<file path="src/rtl/rr_arb_mux_4.sv">
// rtl/rr_arb_mux_4.sv - 4-way round-robin arbiter with a registered output beat.
// Define ARB_LOCK_EN to add the lock port and the burst lock-holder register.
module rr_arb_mux_4 #(
  parameter int WIDTH = 8
) (
  input  logic               clk,
  input  logic               rst_n,
  input  logic [3:0]         req_valid,
  input  logic [4*WIDTH-1:0] req_data,
  output logic [3:0]         req_ready,
  output logic               out_valid,
  input  logic               out_ready,
  output logic [WIDTH-1:0]   out_data,
  output logic [1:0]         sel
`ifdef ARB_LOCK_EN
  ,
  input  logic [3:0]         lock
`endif
);

  typedef enum logic {IDLE = 1'b0, BUSY = 1'b1} state_t;

  state_t           state, state_nxt;
  logic [1:0]       ptr;
  logic             slot_free;
  logic             cand_vld;
  logic [1:0]       cand_idx;
  logic [1:0]       scan_idx;
  logic             grant;
  logic [WIDTH-1:0] cand_data;

`ifdef ARB_LOCK_EN
  logic             hold_vld;
  logic [1:0]       hold_idx;
`endif

  assign slot_free = (state == IDLE) | out_ready;
  assign out_valid = (state == BUSY);

  // Scan starts just after the last winner, so the first hit is the round-robin choice.
  always_comb begin
    cand_vld = 1'b0;
    cand_idx = ptr;
    scan_idx = ptr;
    for (int k = 1; k <= 4; k++) begin
      scan_idx = ptr + 2'(k);
      if (!cand_vld && req_valid[scan_idx]) begin
        cand_vld = 1'b1;
        cand_idx = scan_idx;
      end
    end
`ifdef ARB_LOCK_EN
    if (hold_vld) begin
      cand_vld = req_valid[hold_idx];
      cand_idx = hold_idx;
    end
`endif
  end

  assign grant = rst_n & slot_free & cand_vld;

  always_comb begin
    req_ready = 4'b0000;
    if (grant) req_ready = 4'b0001 << cand_idx;
  end

  always_comb begin
    cand_data = '0;
    for (int i = 0; i < 4; i++) begin
      if (cand_idx == 2'(i)) cand_data = req_data[i*WIDTH +: WIDTH];
    end
  end

  always_comb begin
    state_nxt = state;
    if (grant)                            state_nxt = BUSY;
    else if (state == BUSY && out_ready)  state_nxt = IDLE;
  end

  always_ff @(posedge clk or negedge rst_n) begin
    if (!rst_n) state <= IDLE;
    else        state <= state_nxt;
  end

  // ptr resets to 3 so requester 0 wins the first scan.
  always_ff @(posedge clk or negedge rst_n) begin
    if (!rst_n) begin
      out_data <= '0;
      sel      <= 2'd0;
      ptr      <= 2'd3;
    end else if (grant) begin
      out_data <= cand_data;
      sel      <= cand_idx;
      ptr      <= cand_idx;
    end
  end

`ifdef ARB_LOCK_EN
  always_ff @(posedge clk or negedge rst_n) begin
    if (!rst_n) begin
      hold_vld <= 1'b0;
      hold_idx <= 2'd0;
    end else if (grant) begin
      hold_vld <= lock[cand_idx];
      hold_idx <= cand_idx;
    end
  end
`endif

endmodule
</file>
<file path="config.mk">
export PLATFORM = asap7
export DESIGN_NAME = rr_arb_mux_4
export DESIGN_NICKNAME = d
export VERILOG_FILES = /design/src/rtl/rr_arb_mux_4.sv
export SDC_FILE = /design/constraint.sdc
export NUM_CORES = 1
export LEC_CHECK = 0
export ABC_AREA = 1
export BUFFER_PORTS_ARGS = -buffer_cell BUFx2_ASAP7_75t_R
export CAP_MARGIN = 30
export CORE_ASPECT_RATIO = 1.25
export CORE_MARGIN = 1.2
export CORE_UTILIZATION = 35
export CORNER = WC
export DETAILED_ROUTE_END_ITERATION = 8
export PLACE_DENSITY_LB_ADDON = 0.08
export SYNTH_ARGS = -nofsm -noshare
export SYNTH_HDL_FRONTEND = slang
export SYNTH_SLANG_ARGS = --single-unit
export TNS_END_PERCENT = 100
</file>
<file path="constraint.sdc">
# times in ps, capacitances in fF
create_clock -name clk -period 1220 [get_ports clk]
set_input_delay 244 -clock clk [delete_from_list [all_inputs] [get_ports clk]]
set_output_delay 244 -clock clk [all_outputs]
set_load 5 [all_outputs]
</file>
* Yosys cells after proc, flatten, opt, wreduce, memory -nomap -nowiden
Index checks and enable logic that the tools add are counted. Widths: inputs -> output; s select.
Word-level totals: bits in registers 13, logic and storage cells 51, bits of input ports 39, output and inout bits 15
Operators by class: equality and inequality tests 3, muxes and demuxes 23, shift-type cells 1, reduce and logical (&&, ||, !) cells 9, add/sub/neg operators 3, $lt $le $gt $ge 4, bitwise operators 4
Operators by type and width (number):
- $mux 8 | 4
- $lt 2x3->1 const B | 4
- $mux 1 | 10
- $bmux 1 s2 | 4
- $mux 2 | 4
- $add 2x2->2 const B | 2
- $eq 2x2->1 const B | 2
- $logic_and 1x1->1 | 4
- $mux 4 | 1
- $shl 1x2->4 const A | 1
- $logic_not 1->1 | 3
- $add 2x1->2 const B | 1
- $and 1x1->1 | 2
- $eq 2x1->1 const B | 1
- $logic_not 2->1 | 1
- $reduce_bool 2->1 | 1
- $not 1->1 | 1
- $or 1x1->1 | 1

* Longest topological paths before layout
Gate-level depths: netlist (run 1).
depth after elaboration 18, gate-level depth with buffers 13, mapped depth without buffers 11

* Worst setup path before layout (run 1)
OpenSTA, ideal clock, no wires.
path kind input port to output port, start point in req_valid[0], end point out req_ready[0], setup slack 409.6 ps, path buffers 1, data arrival time 566.4 ps, data required time 976.0 ps, stages 8, cells stage by stage INVx1 OAI21x1 NOR2x1 INVx3 OA21x2 OA21x2 BUFx2 AND3x1
Between the ends: longest elaborated chain between the ends 14, elaborated cells between the ends (all ways) 25, classes of those cells shift: 1; mux: 17; bitwise: 1; reduce/logical: 6
Ends and longest elaborated chain:
- start: declaration | RTL line 8 | input logic [3:0] req_valid,
- $bmux 1 s2 | RTL line 47 | if (!cand_vld && req_valid[scan_idx]) begin
- $mux 1 (implied by the code) | RTL line 47
- $mux 1 | RTL line 47
- $logic_not 1->1 | RTL line 47
- $logic_and 1x1->1 | RTL line 47
- $mux 1 | RTL line 47
- $logic_not 1->1 | RTL line 47
- $logic_and 1x1->1 | RTL line 47
- $mux 1 | RTL line 47
- $logic_not 1->1 | RTL line 47
- $logic_and 1x1->1 | RTL line 47
- $mux 2 / $mux 1 (equally long branches) | RTL line 47
- $shl 1x2->4 / $and 1x1->1 (equally long branches) | RTL line 64, 60
- $mux 4 * | RTL line 64 | if (grant) req_ready = 4'b0001 << cand_idx;
- end: declaration | RTL line 10 | output logic [3:0] req_ready,
Every way passes the cells marked *; elsewhere a longest branch is shown, timed or not. The select of a mux whose other input is x is not followed.

* Worst setup path after layout (run 1)
start point reg ptr[0], end point out req_ready[2]
Between the ends: longest elaborated chain between the ends 15, elaborated cells between the ends (all ways) 28, classes of those cells add/sub: 3; shift: 1; mux: 17; bitwise: 1; reduce/logical: 6
Ends and longest elaborated chain:
- start: declaration | RTL line 24 | logic [1:0] ptr;
- start signal: assignment | RTL line 94 | ptr <= cand_idx;
- $add 2x1->2 | RTL line 46 | scan_idx = ptr + 2'(k);
- $bmux 1 s2 | RTL line 47
- $mux 1 (implied by the code) | RTL line 47
- $mux 1 | RTL line 47
- $logic_not 1->1 | RTL line 47
- $logic_and 1x1->1 | RTL line 47
- $mux 1 | RTL line 47
- $logic_not 1->1 | RTL line 47
- $logic_and 1x1->1 | RTL line 47
- $mux 1 | RTL line 47
- $logic_not 1->1 | RTL line 47
- $logic_and 1x1->1 | RTL line 47
- $mux 2 / $mux 1 (equally long branches) | RTL line 47
- $shl 1x2->4 / $and 1x1->1 (equally long branches) | RTL line 64, 60
- $mux 4 * | RTL line 64
Marked as above.

==> out/metrics.yaml, run 1 <==
design_area_um2: 27.1
cts-root-buf: "BUFx2"
layout_commonest_cell: "BUFx2"
drive_gt1_share_pct: 33.6
cts.sinks: 13
clock_latency_ps: 61
setup-tns-final_ps: 0
yosys.area_share.simple_pct: 42.7
clkTransAtPathRegs_ps: 37
busiest_layer: "M2"
synth_compound_area_share_pct: 21.3
use_m4_pct: 1.12
critPathMaxFanout: 16
dieArea_um2: 106
grt_use_m2_pct: 11.4
synthesis.area_um2: 21.8
n_antenna_cell: 0
setup_viol: 0
ys_seq_elements: 13
min_path_type: "flip-flop to flip-flop"
outcome: "finished clean"
viasPerCell: 5.28
endpoint_kind: "primary output"
routed-via-count: 1595
finalHoldViolCount: 0
numCtsBuffers: 3
fin_crit_sh_pct: 80.4
critPathSlowestCell: "DFFASRHQNx1"
ant_nets: 0
wl_m3_um: 212
routed_wl_um: 442
grt_max_degree: 17
dr.pass1.iters: 2
tightest_slew_ps: 264
chipHeight_um: 11.2
coreArea_um2: 60.2
first_global_vias: 1652
grtUsageTotal_pct: 5.36
avgSynthCellArea_um2: 0.123
syn_to_final_growth_pct: 24.7
synth_fa_ha_area_share_pct: 0
finalNetCount: 278
hold_buffers: 0
finClkSkew_ps: 3.40
crit_arrival_ps: 737
grt_pass1_wl_um: 726
die_x_um: 9.45
grtUsagem3_pct: 10.8
cts_tree: "built"
syn-instance-count: 177
path_cells: "INVx2 > NAND2x1 > AOI21x1 > NOR2x1 > NAND2x2 > OAI21x1 > AOI21x1 > NOR2x1 > AND2x2 > BUFx2"
max_freq_mhz: 1020
finalMaxSlewViolations: 0
synth_cell_types: 27
critical_path_class: "flip-flop to primary output"
placed_area_um2: 26.8
overflow: 0
ioPinCount: 54
synth-xor-area-share_pct: 1.47
critical_path.max_stage_delay_ps: 191
worstPathRequired_ps: 976
start_kind: "flip-flop"
cts_setup_buffers: 0
wl_per_cell_um: 1.46
maxCapViolations: 0
port_buffers: 53
synth_comb_area_leader: "simple AND/OR/NAND/NOR gates"
layout_common_cells: "58 x BUFx2, 25 x INVx1, 22 x NOR2x1"
wl_m4_um: 27
final_util_pct: 45.1
cts_max_path_buffers: 2
slew_headroom_pct: 17.6
yosysWarnings: 1
fin_crit_ps: 981
grt_setup_unrepaired: "no"
dp_hpwl_um: 373
wl_m2_um: 169
cts_resized: 0
rows: 32
ys_seq_area_share_pct: 22.7
drt-initial-drc-count: 12
h-tree-depth: 1
remaining_drc_errors: 0
place_congestion: 0.513
start_util_pct: 36.1
==> cells in the mapped netlist <==
cell type / count / share of area, %
AOI21x1: 21 / 11
NOR3x1: 9 / 6.6
NAND3x1: 13 / 9.6
INVx1: 25 / 5.0
BUFx3: 2 / 0.80
AND3x1: 7 / 2.8
OA21x2: 4 / 1.9
AND2x2: 6 / 2.4
AND2x4: 2 / 1.3
NAND2x1: 18 / 7.2
BUFx12f: 2 / 2.4
AOI211x1: 1 / 0.80
BUFx5: 1 / 0.54
BUFx2: 2 / 0.67
OAI21x1: 10 / 5.4
DFFASRHQNx1: 13 / 23
OR4x1: 1 / 0.47
NOR2x2: 2 / 1.3
INVx2: 2 / 0.54
TIEHIx1: 1 / 0.20
XOR2x2: 1 / 0.74
BUFx6f: 2 / 1.3
XNOR2x2: 1 / 0.74
AO21x1: 5 / 2.0
NOR2x1: 22 / 8.8
INVx3: 1 / 0.34
NAND2x2: 3 / 2.0
==> layout make-up <==
| cell class | instances | area [µm²] |
|---|---|---|
| multi-input combinational | 126 | 14.2 |
| fill | 377 | 33.1 |
| tie | 13 | 0.569 |
| clock buffer | 4 | 0.292 |
| inverter | 28 | 1.28 |
| sequential | 13 | 4.93 |
| tap | 64 | 1.87 |
| timing repair buffer | 54 | 3.94 |
==> critical path: cells and delay by family, from the launching register on <==
family / cells / cell delay [ps]
simple gates: 5 / 209
flops: 1 / 191
compound gates: 3 / 148
buf+inv: 2 / 120
==> cells by family after synthesis <==
group | after synthesis
other | 1
flip-flops | 13
AND/OR/NAND/NOR | 83
AO/OA/AOI/OAI | 41
buffers and inverters | 37
XOR/XNOR | 2
==> worst paths after layout <==
check | start | to | slack (ps) | cells past startpoint
max | ptr[0]$_DFFE_PN1P_ | req_ready[2] | 239 | 10
min | out_valid$_DFFE_PN0P_ | out_valid$_DFFE_PN0P_ | 89 | 1
max reg2reg | ptr[0]$_DFFE_PN1P_ | out_data[7]$_DFFE_PN0P_ | 468 | 12
min reg2reg | out_valid$_DFFE_PN0P_ | out_valid$_DFFE_PN0P_ | 89 | 1
max in group asynchronous | rst_n | ptr[1]$_DFFE_PN1P_ | 974 | 1
min in group asynchronous | rst_n | sel[0]$_DFFE_PN0P_ | 185 | 1
==> per-layer routing <==
layer,vias up,part of all wire (%)
M1,674,-
M2,823,38
M3,64,48
M4,34,6.1
M5,0,7.2
M6,0,0
M7,-,0
==> through the flow <==
step | hold WS, ps | cells | setup slack [ps]
6_report | 89.4 | 302 | 239
5_1_grt | 95.4 | 302 | 199
4_1_cts | 90.3 | 302 | 233
3_5_place_dp | 91.0 | 298 | 257
3_3_place_gp | 91.4 | 298 | 265
2_1_floorplan | 84.3 | 189 | 410
==> sequential cells by signal, indices dropped and copies added (netlist names) <==
| signal | cells |
|---|---|
| out_valid | 1 |
| ptr | 2 |
| sel | 2 |
| out_data | 8 |
Power of run 1 is left out: the tool's default activity adds up to more than one toggle a clock period on the data nets, which glitch-free logic cannot reach.
==> run 2, diff against run 1 <==
--- a/config.mk
+++ b/config.mk
@@ -5,7 +5,7 @@
 export SDC_FILE = /design/constraint.sdc
 export NUM_CORES = 1
 export LEC_CHECK = 0
-export ABC_AREA = 1
+export ABC_AREA = 0
 export BUFFER_PORTS_ARGS = -buffer_cell BUFx2_ASAP7_75t_R
 export CAP_MARGIN = 30
 export CORE_ASPECT_RATIO = 1.25
==> constraint.sdc (replaced) <==
# times in ps, capacitances in fF
create_clock -name clk -period 790 [get_ports clk]
set_input_delay 158 -clock clk [delete_from_list [all_inputs] [get_ports clk]]
set_output_delay 158 -clock clk [all_outputs]
set_load 5 [all_outputs]
==> out/metrics.yaml, run 2 <==
outcome: "finished clean"  # unchanged
wl_per_cell_um: 1.55  # was 1.46 µm
start_kind: "flip-flop"  # unchanged
grtUsageTotal_pct: 5.39  # was 5.36%
drt-initial-drc-count: 0  # was 12
largest-register: "out_data"  # unchanged
critPathMaxFanout: 18  # was 16
synth_top_area_share_pct: 28.7  # was 22.7%
drive_gt1_share_pct: 55.7  # was 33.6%
finalMaxSlewViolations: 0  # unchanged
viasPerCell: 5.71  # was 5.28
routed-via-count: 1416  # was 1595
clock_latency_ps: 62  # was 61 ps
ys_seq_area_share_pct: 28.7  # was 22.7%
min_path_cells: 1  # unchanged
hold_start: "sel[1]$_DFFE_PN0P_"  # was out_valid$_DFFE_PN0P_
synth_cell_types: 24  # was 27
grt_setup_unrepaired: "no"  # unchanged
maxCapViolations: 0  # unchanged
p_leak_nw: 216
holdWs_ps: 83.2  # was 89.4 ps
p_per_area_nw_per_um2: 4540
start_util_pct: 36.6  # was 36.1%
layout_commonest_cell: "BUFx2"  # unchanged
slew_headroom_pct: 24.9  # was 17.6%
fin_crit_ps: 663
largest_register_ffs: 8  # unchanged
crit_arrival_ps: 505  # was 737 ps
vdd_ir_drop_max_mv: 0.628
remaining_drc_errors: 0  # unchanged
first_global_vias: 1436  # was 1652
yosysWarnings: 1  # unchanged
hold-path-endpoint: "sel[1]$_DFFE_PN0P_"  # was out_valid$_DFFE_PN0P_
post-synth-top-area-cell: "DFFASRHQNx1"  # unchanged
r2r-start: "ptr[0]$_DFFE_PN1P_"  # unchanged
cts-root-buf: "BUFx2"  # unchanged
coreArea_um2: 46.9  # was 60.2 µm²
wl_m3_um: 178  # was 212 µm
top_regs: "out_data (8), ptr (2), sel (2)"  # unchanged
hold_buffers: 0  # unchanged
synth_area_leaders: "DFFASRHQNx1 29%, OA21x2 20%, AND3x1 10%"  # was DFFASRHQNx1 23%, AOI21x1 11%, NAND3x1 9.6%
avgSynthCellArea_um2: 0.131  # was 0.123 µm²
synth.most_common_cell: "OA21x2"  # was INVx1
ys_top_cells_by_count: "34 x OA21x2, 20 x AND3x1, 14 x INVx1, 13 x DFFASRHQNx1, 11 x NAND2x1"  # was 25 x INVx1, 22 x NOR2x1, 21 x AOI21x1, 18 x NAND2x1
tightest_slew_ps: 240  # was 264 ps
cts_resized: 0  # unchanged
grt_max_degree: 19  # was 17
layout_common_cells: "57 x BUFx2, 34 x OA21x2, 20 x AND3x1"  # was 58 x BUFx2, 25 x INVx1, 22 x NOR2x1
synthesis.area_um2: 17.2  # was 21.8 µm²
finClkSkew_ps: 6.56  # was 3.40 ps
cts.sinks: 13  # unchanged
rrSetupSlack_ps: 333  # was 468 ps
max_freq_mhz: 1510
dieArea_um2: 88.7  # was 106 µm²
wl_m2_um: 145  # was 169 µm
fillers: 297  # was 377
setup-tns-final_ps: 0  # unchanged
n_antenna_cell: 0  # unchanged
wl_m4_um: 32  # was 27 µm
ys_async_sr_fraction_pct: 100  # unchanged
synth_ff_type: "DFFASRHQNx1"  # unchanged
rr_worst_depth: 5  # was 12
numCtsBuffers: 3  # unchanged
dr.pass1.iters: 1  # was 2
ioPinCount: 54  # unchanged
overflow: 0  # unchanged
min_path_type: "flip-flop to flip-flop"  # unchanged
syn-instance-count: 131  # was 177
port_buffers: 53  # unchanged
dp_hpwl_um: 331  # was 373 µm
ys_seq_elements: 13  # unchanged
clkTransAtPathRegs_ps: 38  # was 37 ps
rows: 28  # was 32
final_util_pct: 47.7  # was 45.1%
grt_pass1_wl_um: 615  # was 726 µm
endpoint_kind: "primary output"  # unchanged
cts_max_path_buffers: 2  # unchanged
place_congestion: 0.491  # was 0.513
ant_nets: 0  # unchanged
finalHoldViolCount: 0  # unchanged
die_x_um: 8.67  # was 9.45 µm
fin_crit_sh_pct: 83.9
cts_setup_buffers: 0  # unchanged
chipHeight_um: 10.2  # was 11.2 µm
routed_wl_um: 385  # was 442 µm
worstPathRequired_ps: 632  # was 976 ps
setup_viol: 0  # unchanged
h-tree-depth: 1  # unchanged
critical_path_class: "flip-flop to primary output"  # unchanged
r2r_end: "out_data[0]$_DFFE_PN0P_"  # was out_data[7]$_DFFE_PN0P_
syn_to_final_growth_pct: 30.4  # was 24.7%
finalNetCount: 232  # was 278
routed.top_layer: "M5"  # unchanged
cts_tree: "built"  # unchanged
## run 2: cell types whose count changed after synthesis, moves of 6 or more
cell,previous run,this run
NAND3x1,13,0
INVx1,25,14
NOR3x1,9,0
NOR2x1,22,0
OA21x2,4,34
OA31x2,0,8
NAND2x1,18,11
AND3x1,7,20
AOI21x1,21,3
OAI21x1,10,4
## run 2: logic make-up (layout without fill, tap and decap cells)
kind of cell,Yosys count,after routing,share of synthesized area [%]
compound gates,55,55,40.0
buf+inv,25,74,11.8
flops,13,13,28.7
simple gates,37,37,19.3
other cells,1,13,0.254
## run 2: routing by layer
layer	vias up	track usage, %
M7	-	0
M6	0	0
M5	0	3.05
M4	27	2.10
M3	84	11.0
M2	737	10.3
M1	568	-
## run 2: area by class of cell
class / instances / area [µm²] / area share (%)
tie cells: 13 / 0.569 / 2.54
clock buffers: 4 / 0.423 / 1.89
repair buffers: 54 / 3.94 / 17.6
inverters: 16 / 0.729 / 3.25
well taps: 56 / 1.63 / 7.29
multi-input cells: 92 / 10.2 / 45.5
flip-flops and latches: 13 / 4.93 / 22.0
## run 2: worst max path at each step
stage,startpoint,to,slack (ps)
CTS,ptr[0]$_DFFE_PN1P_,req_ready[3],128
detailed placement,req_valid[1],req_ready[3],157
global placement,req_valid[1],req_ready[3],164
global route,ptr[0]$_DFFE_PN1P_,req_ready[2],105
finish,ptr[0]$_DFFE_PN1P_,req_ready[3],127
floorplan,req_valid[0],req_ready[2],253
## run 2: power by group
group / switching [mW] / internal (mW) / total (mW)
clock: 0.00478 / 0.00716 / 0.0119
sequential: 0.00506 / 0.0225 / 0.0276
combinational: 0.0323 / 0.0297 / 0.0622
## run 2: metrics by stage
step	std cells	setup slack (ps)	instance area, µm²	power [mW]
floorplan	143	253	17.7	0.0825
global placement	244	164	22.0	0.0896
detailed placement	244	157	22.0	0.0906
CTS	248	128	22.4	0.102
global route	248	105	22.4	0.106
finish	248	127	22.4	0.102
## run 2: worst max-delay path, stage by stage (launching register included)
cell	delay (ps)
DFFASRHQNx1	136
NAND2x1	52
AO21x1	105
AND2x2	66
AND3x1	38
BUFx2	43
Note: power is estimated with default switching activity, not from simulation.
==> run 3, diff against run 2 <==
==> constraint.sdc (replaced) <==
# times in ps, capacitances in fF
create_clock -name clk -period 540 [get_ports clk]
set_input_delay 108 -clock clk [delete_from_list [all_inputs] [get_ports clk]]
set_output_delay 108 -clock clk [all_outputs]
set_load 5 [all_outputs]
==> out/metrics.yaml, run 3 (synthesis results as in run 2) <==
finalHoldViolCount: 0  # unchanged
start_kind: "flip-flop"  # unchanged
holdWs_ps: 73.7  # was 83.2 ps
endpoint_kind: "primary output"  # unchanged
tightest_slew_ps: 205  # was 240 ps
cts-root-buf: "BUFx2"  # unchanged
grtUsageTotal_pct: 5.38  # was 5.39%
place_congestion: 0.494  # was 0.491
critPathMaxFanout: 6  # was 18
fin_crit_sh_pct: 93.4
drt-initial-drc-count: 3  # was 0
wl_m3_um: 162  # was 178 µm
first_global_vias: 1422  # was 1436
start_util_pct: 36.6  # unchanged
rr_worst_depth: 6  # was 5
n_antenna_cell: 0  # unchanged
critical_path_class: "flip-flop to primary output"  # unchanged
regArea_um2: 4.93  # unchanged
hold_buffers: 0  # unchanged
internal-power_uw: 88.8  # was 59.3 µW
largest_register_ffs: 8  # unchanged
viasPerCell: 5.60  # was 5.71
r2r-start: "ptr[1]$_DFFE_PN1P_"  # was ptr[0]$_DFFE_PN1P_
h-tree-depth: 1  # unchanged
routed-via-count: 1428  # was 1416
p_clk_share_pct: 11.5  # was 11.7%
coreArea_um2: 46.9  # unchanged
ant_nets: 0  # unchanged
p_per_area_nw_per_um2: 6590  # was 4540 nW/µm²
wl_m4_um: 35  # was 32 µm
switching_share_pct: 41.1  # was 41.5%
design_area_um2: 22.9  # was 22.4 µm²
cts_tree: "built"  # unchanged
vdd_ir_drop_max_mv: 0.958  # was 0.628 mV
remaining_drc_errors: 0  # unchanged
numCtsBuffers: 3  # unchanged
grt_pass1_wl_um: 615  # unchanged
grt_setup_unrepaired: "no"  # unchanged
fillers: 273  # was 297
cts_max_path_buffers: 2  # unchanged
finalPower_uw: 151  # was 102 µW
layout_commonest_cell: "BUFx2"  # unchanged
maxCapViolations: 0  # unchanged
syn_to_final_growth_pct: 33.3  # was 30.4%
rrSetupSlack_ps: 113  # was 333 ps
ioPinCount: 54  # unchanged
p_switching_uw: 62.0  # was 42.1 µW
multi_input_area_um2: 10.2  # unchanged
overflow: 0  # unchanged
power_frac_comb_pct: 62.5  # was 61.1%
min_path_type: "input port to asynchronous set/reset pin"  # was flip-flop to flip-flop
cts_setup_buffers: 0  # unchanged
setup_viol: 0  # unchanged
crit_arrival_ps: 396  # was 505 ps
cts_resized: 0  # unchanged
placed_area_um2: 22.4  # was 22.0 µm²
largest-register: "out_data"  # unchanged
finalNetCount: 239  # was 232
outcome: "finished clean"  # unchanged
grt_max_degree: 17  # was 19
top_regs: "out_data (8), ptr (2), sel (2)"  # unchanged
worstPathRequired_ps: 432  # was 632 ps
clkTransAtPathRegs_ps: 37  # was 38 ps
dieArea_um2: 88.7  # unchanged
layout_common_cells: "64 x BUFx2, 34 x OA21x2, 20 x AND3x1"  # was 57 x BUFx2, 34 x OA21x2, 20 x AND3x1
port_buffers: 53  # unchanged
finClkSkew_ps: 5.51  # was 6.56 ps
dp_hpwl_um: 330  # was 331 µm
wl_per_cell_um: 1.47  # was 1.55 µm
pwr-share-seq_pct: 26.0  # was 27.1%
routed_wl_um: 375  # was 385 µm
slew_headroom_pct: 36.0  # was 24.9%
dr.pass1.iters: 2  # was 1
chipHeight_um: 10.2  # unchanged
drive_gt1_share_pct: 57.3  # was 55.7%
setup-tns-final_ps: 0  # unchanged
p_leak_nw: 224  # was 216 nW
max_freq_mhz: 1980
r2r_end: "out_data[1]$_DFFE_PN0P_"  # was out_data[0]$_DFFE_PN0P_
cts.sinks: 13  # unchanged
clock_latency_ps: 61  # was 62 ps
finalMaxSlewViolations: 0  # unchanged
fin_crit_ps: 504
wl_m2_um: 150  # was 145 µm
rows: 28  # unchanged
die_x_um: 8.67  # unchanged
## run 3: cell count changes in the layout (fill, tap and decap cells not counted)
cell,change
BUFx2,+7
## run 3: area by class of cell
cell class,count,area share [%]
repair buffers,61,19.4
tie cells,13,2.48
inverters,16,3.18
multi-input cells,92,44.5
clock buffers,4,1.84
well taps,56,7.12
flip-flops and latches,13,21.5
## run 3: critical path: stages (launching register included)
cell         delay (ps)
DFFASRHQNx1         131
INVx1                40
AO21x1               42
AND2x2               42
AND3x1               37
BUFx2                43
## run 3: worst max path at each step
stage	from	endpoint	slack, ps	cells past startpoint
after floorplan	ptr[0]$_DFFE_PN1P_	req_ready[2]	75	6
after global placement	req_valid[1]	req_ready[2]	70	6
after detailed placement	req_valid[1]	req_ready[0]	65	6
after CTS	ptr[0]$_DFFE_PN1P_	req_ready[0]	16	5
after global routing	ptr[1]$_DFFE_PN1P_	req_ready[2]	15	5
final	ptr[1]$_DFFE_PN1P_	req_ready[3]	36	5
## run 3: per-layer routing
layer	track usage, %	part of all wire (%)	vias to the layer above
M1	-	-	582
M2	11.5	40	731
M3	9.69	43	86
M4	2.37	9.3	29
M5	2.80	7.2	0
M6	0	0	0
M7	0	0	-
## run 3: per-stage QoR
step / setup WS [ps] / utilization [%] / instances
final: 35.7 / 48.8 / 255
after detailed placement: 65.3 / 47.8 / 250
after global placement: 70.3 / 47.8 / 250
after CTS: 16.1 / 48.7 / 254
after global routing: 15.3 / 48.8 / 255
after floorplan: 74.9 / - / 143
## run 3: power by group through the flow
stage | clock, mW | sequential, mW | combinational (mW)
floorplan | 0 | 0.0398 | 0.0808
global placement | 0 | 0.0397 | 0.0940
detailed placement | 0 | 0.0398 | 0.0944
CTS | 0.0178 | 0.0393 | 0.0944
global route | 0.0186 | 0.0401 | 0.0995
finish | 0.0174 | 0.0393 | 0.0944
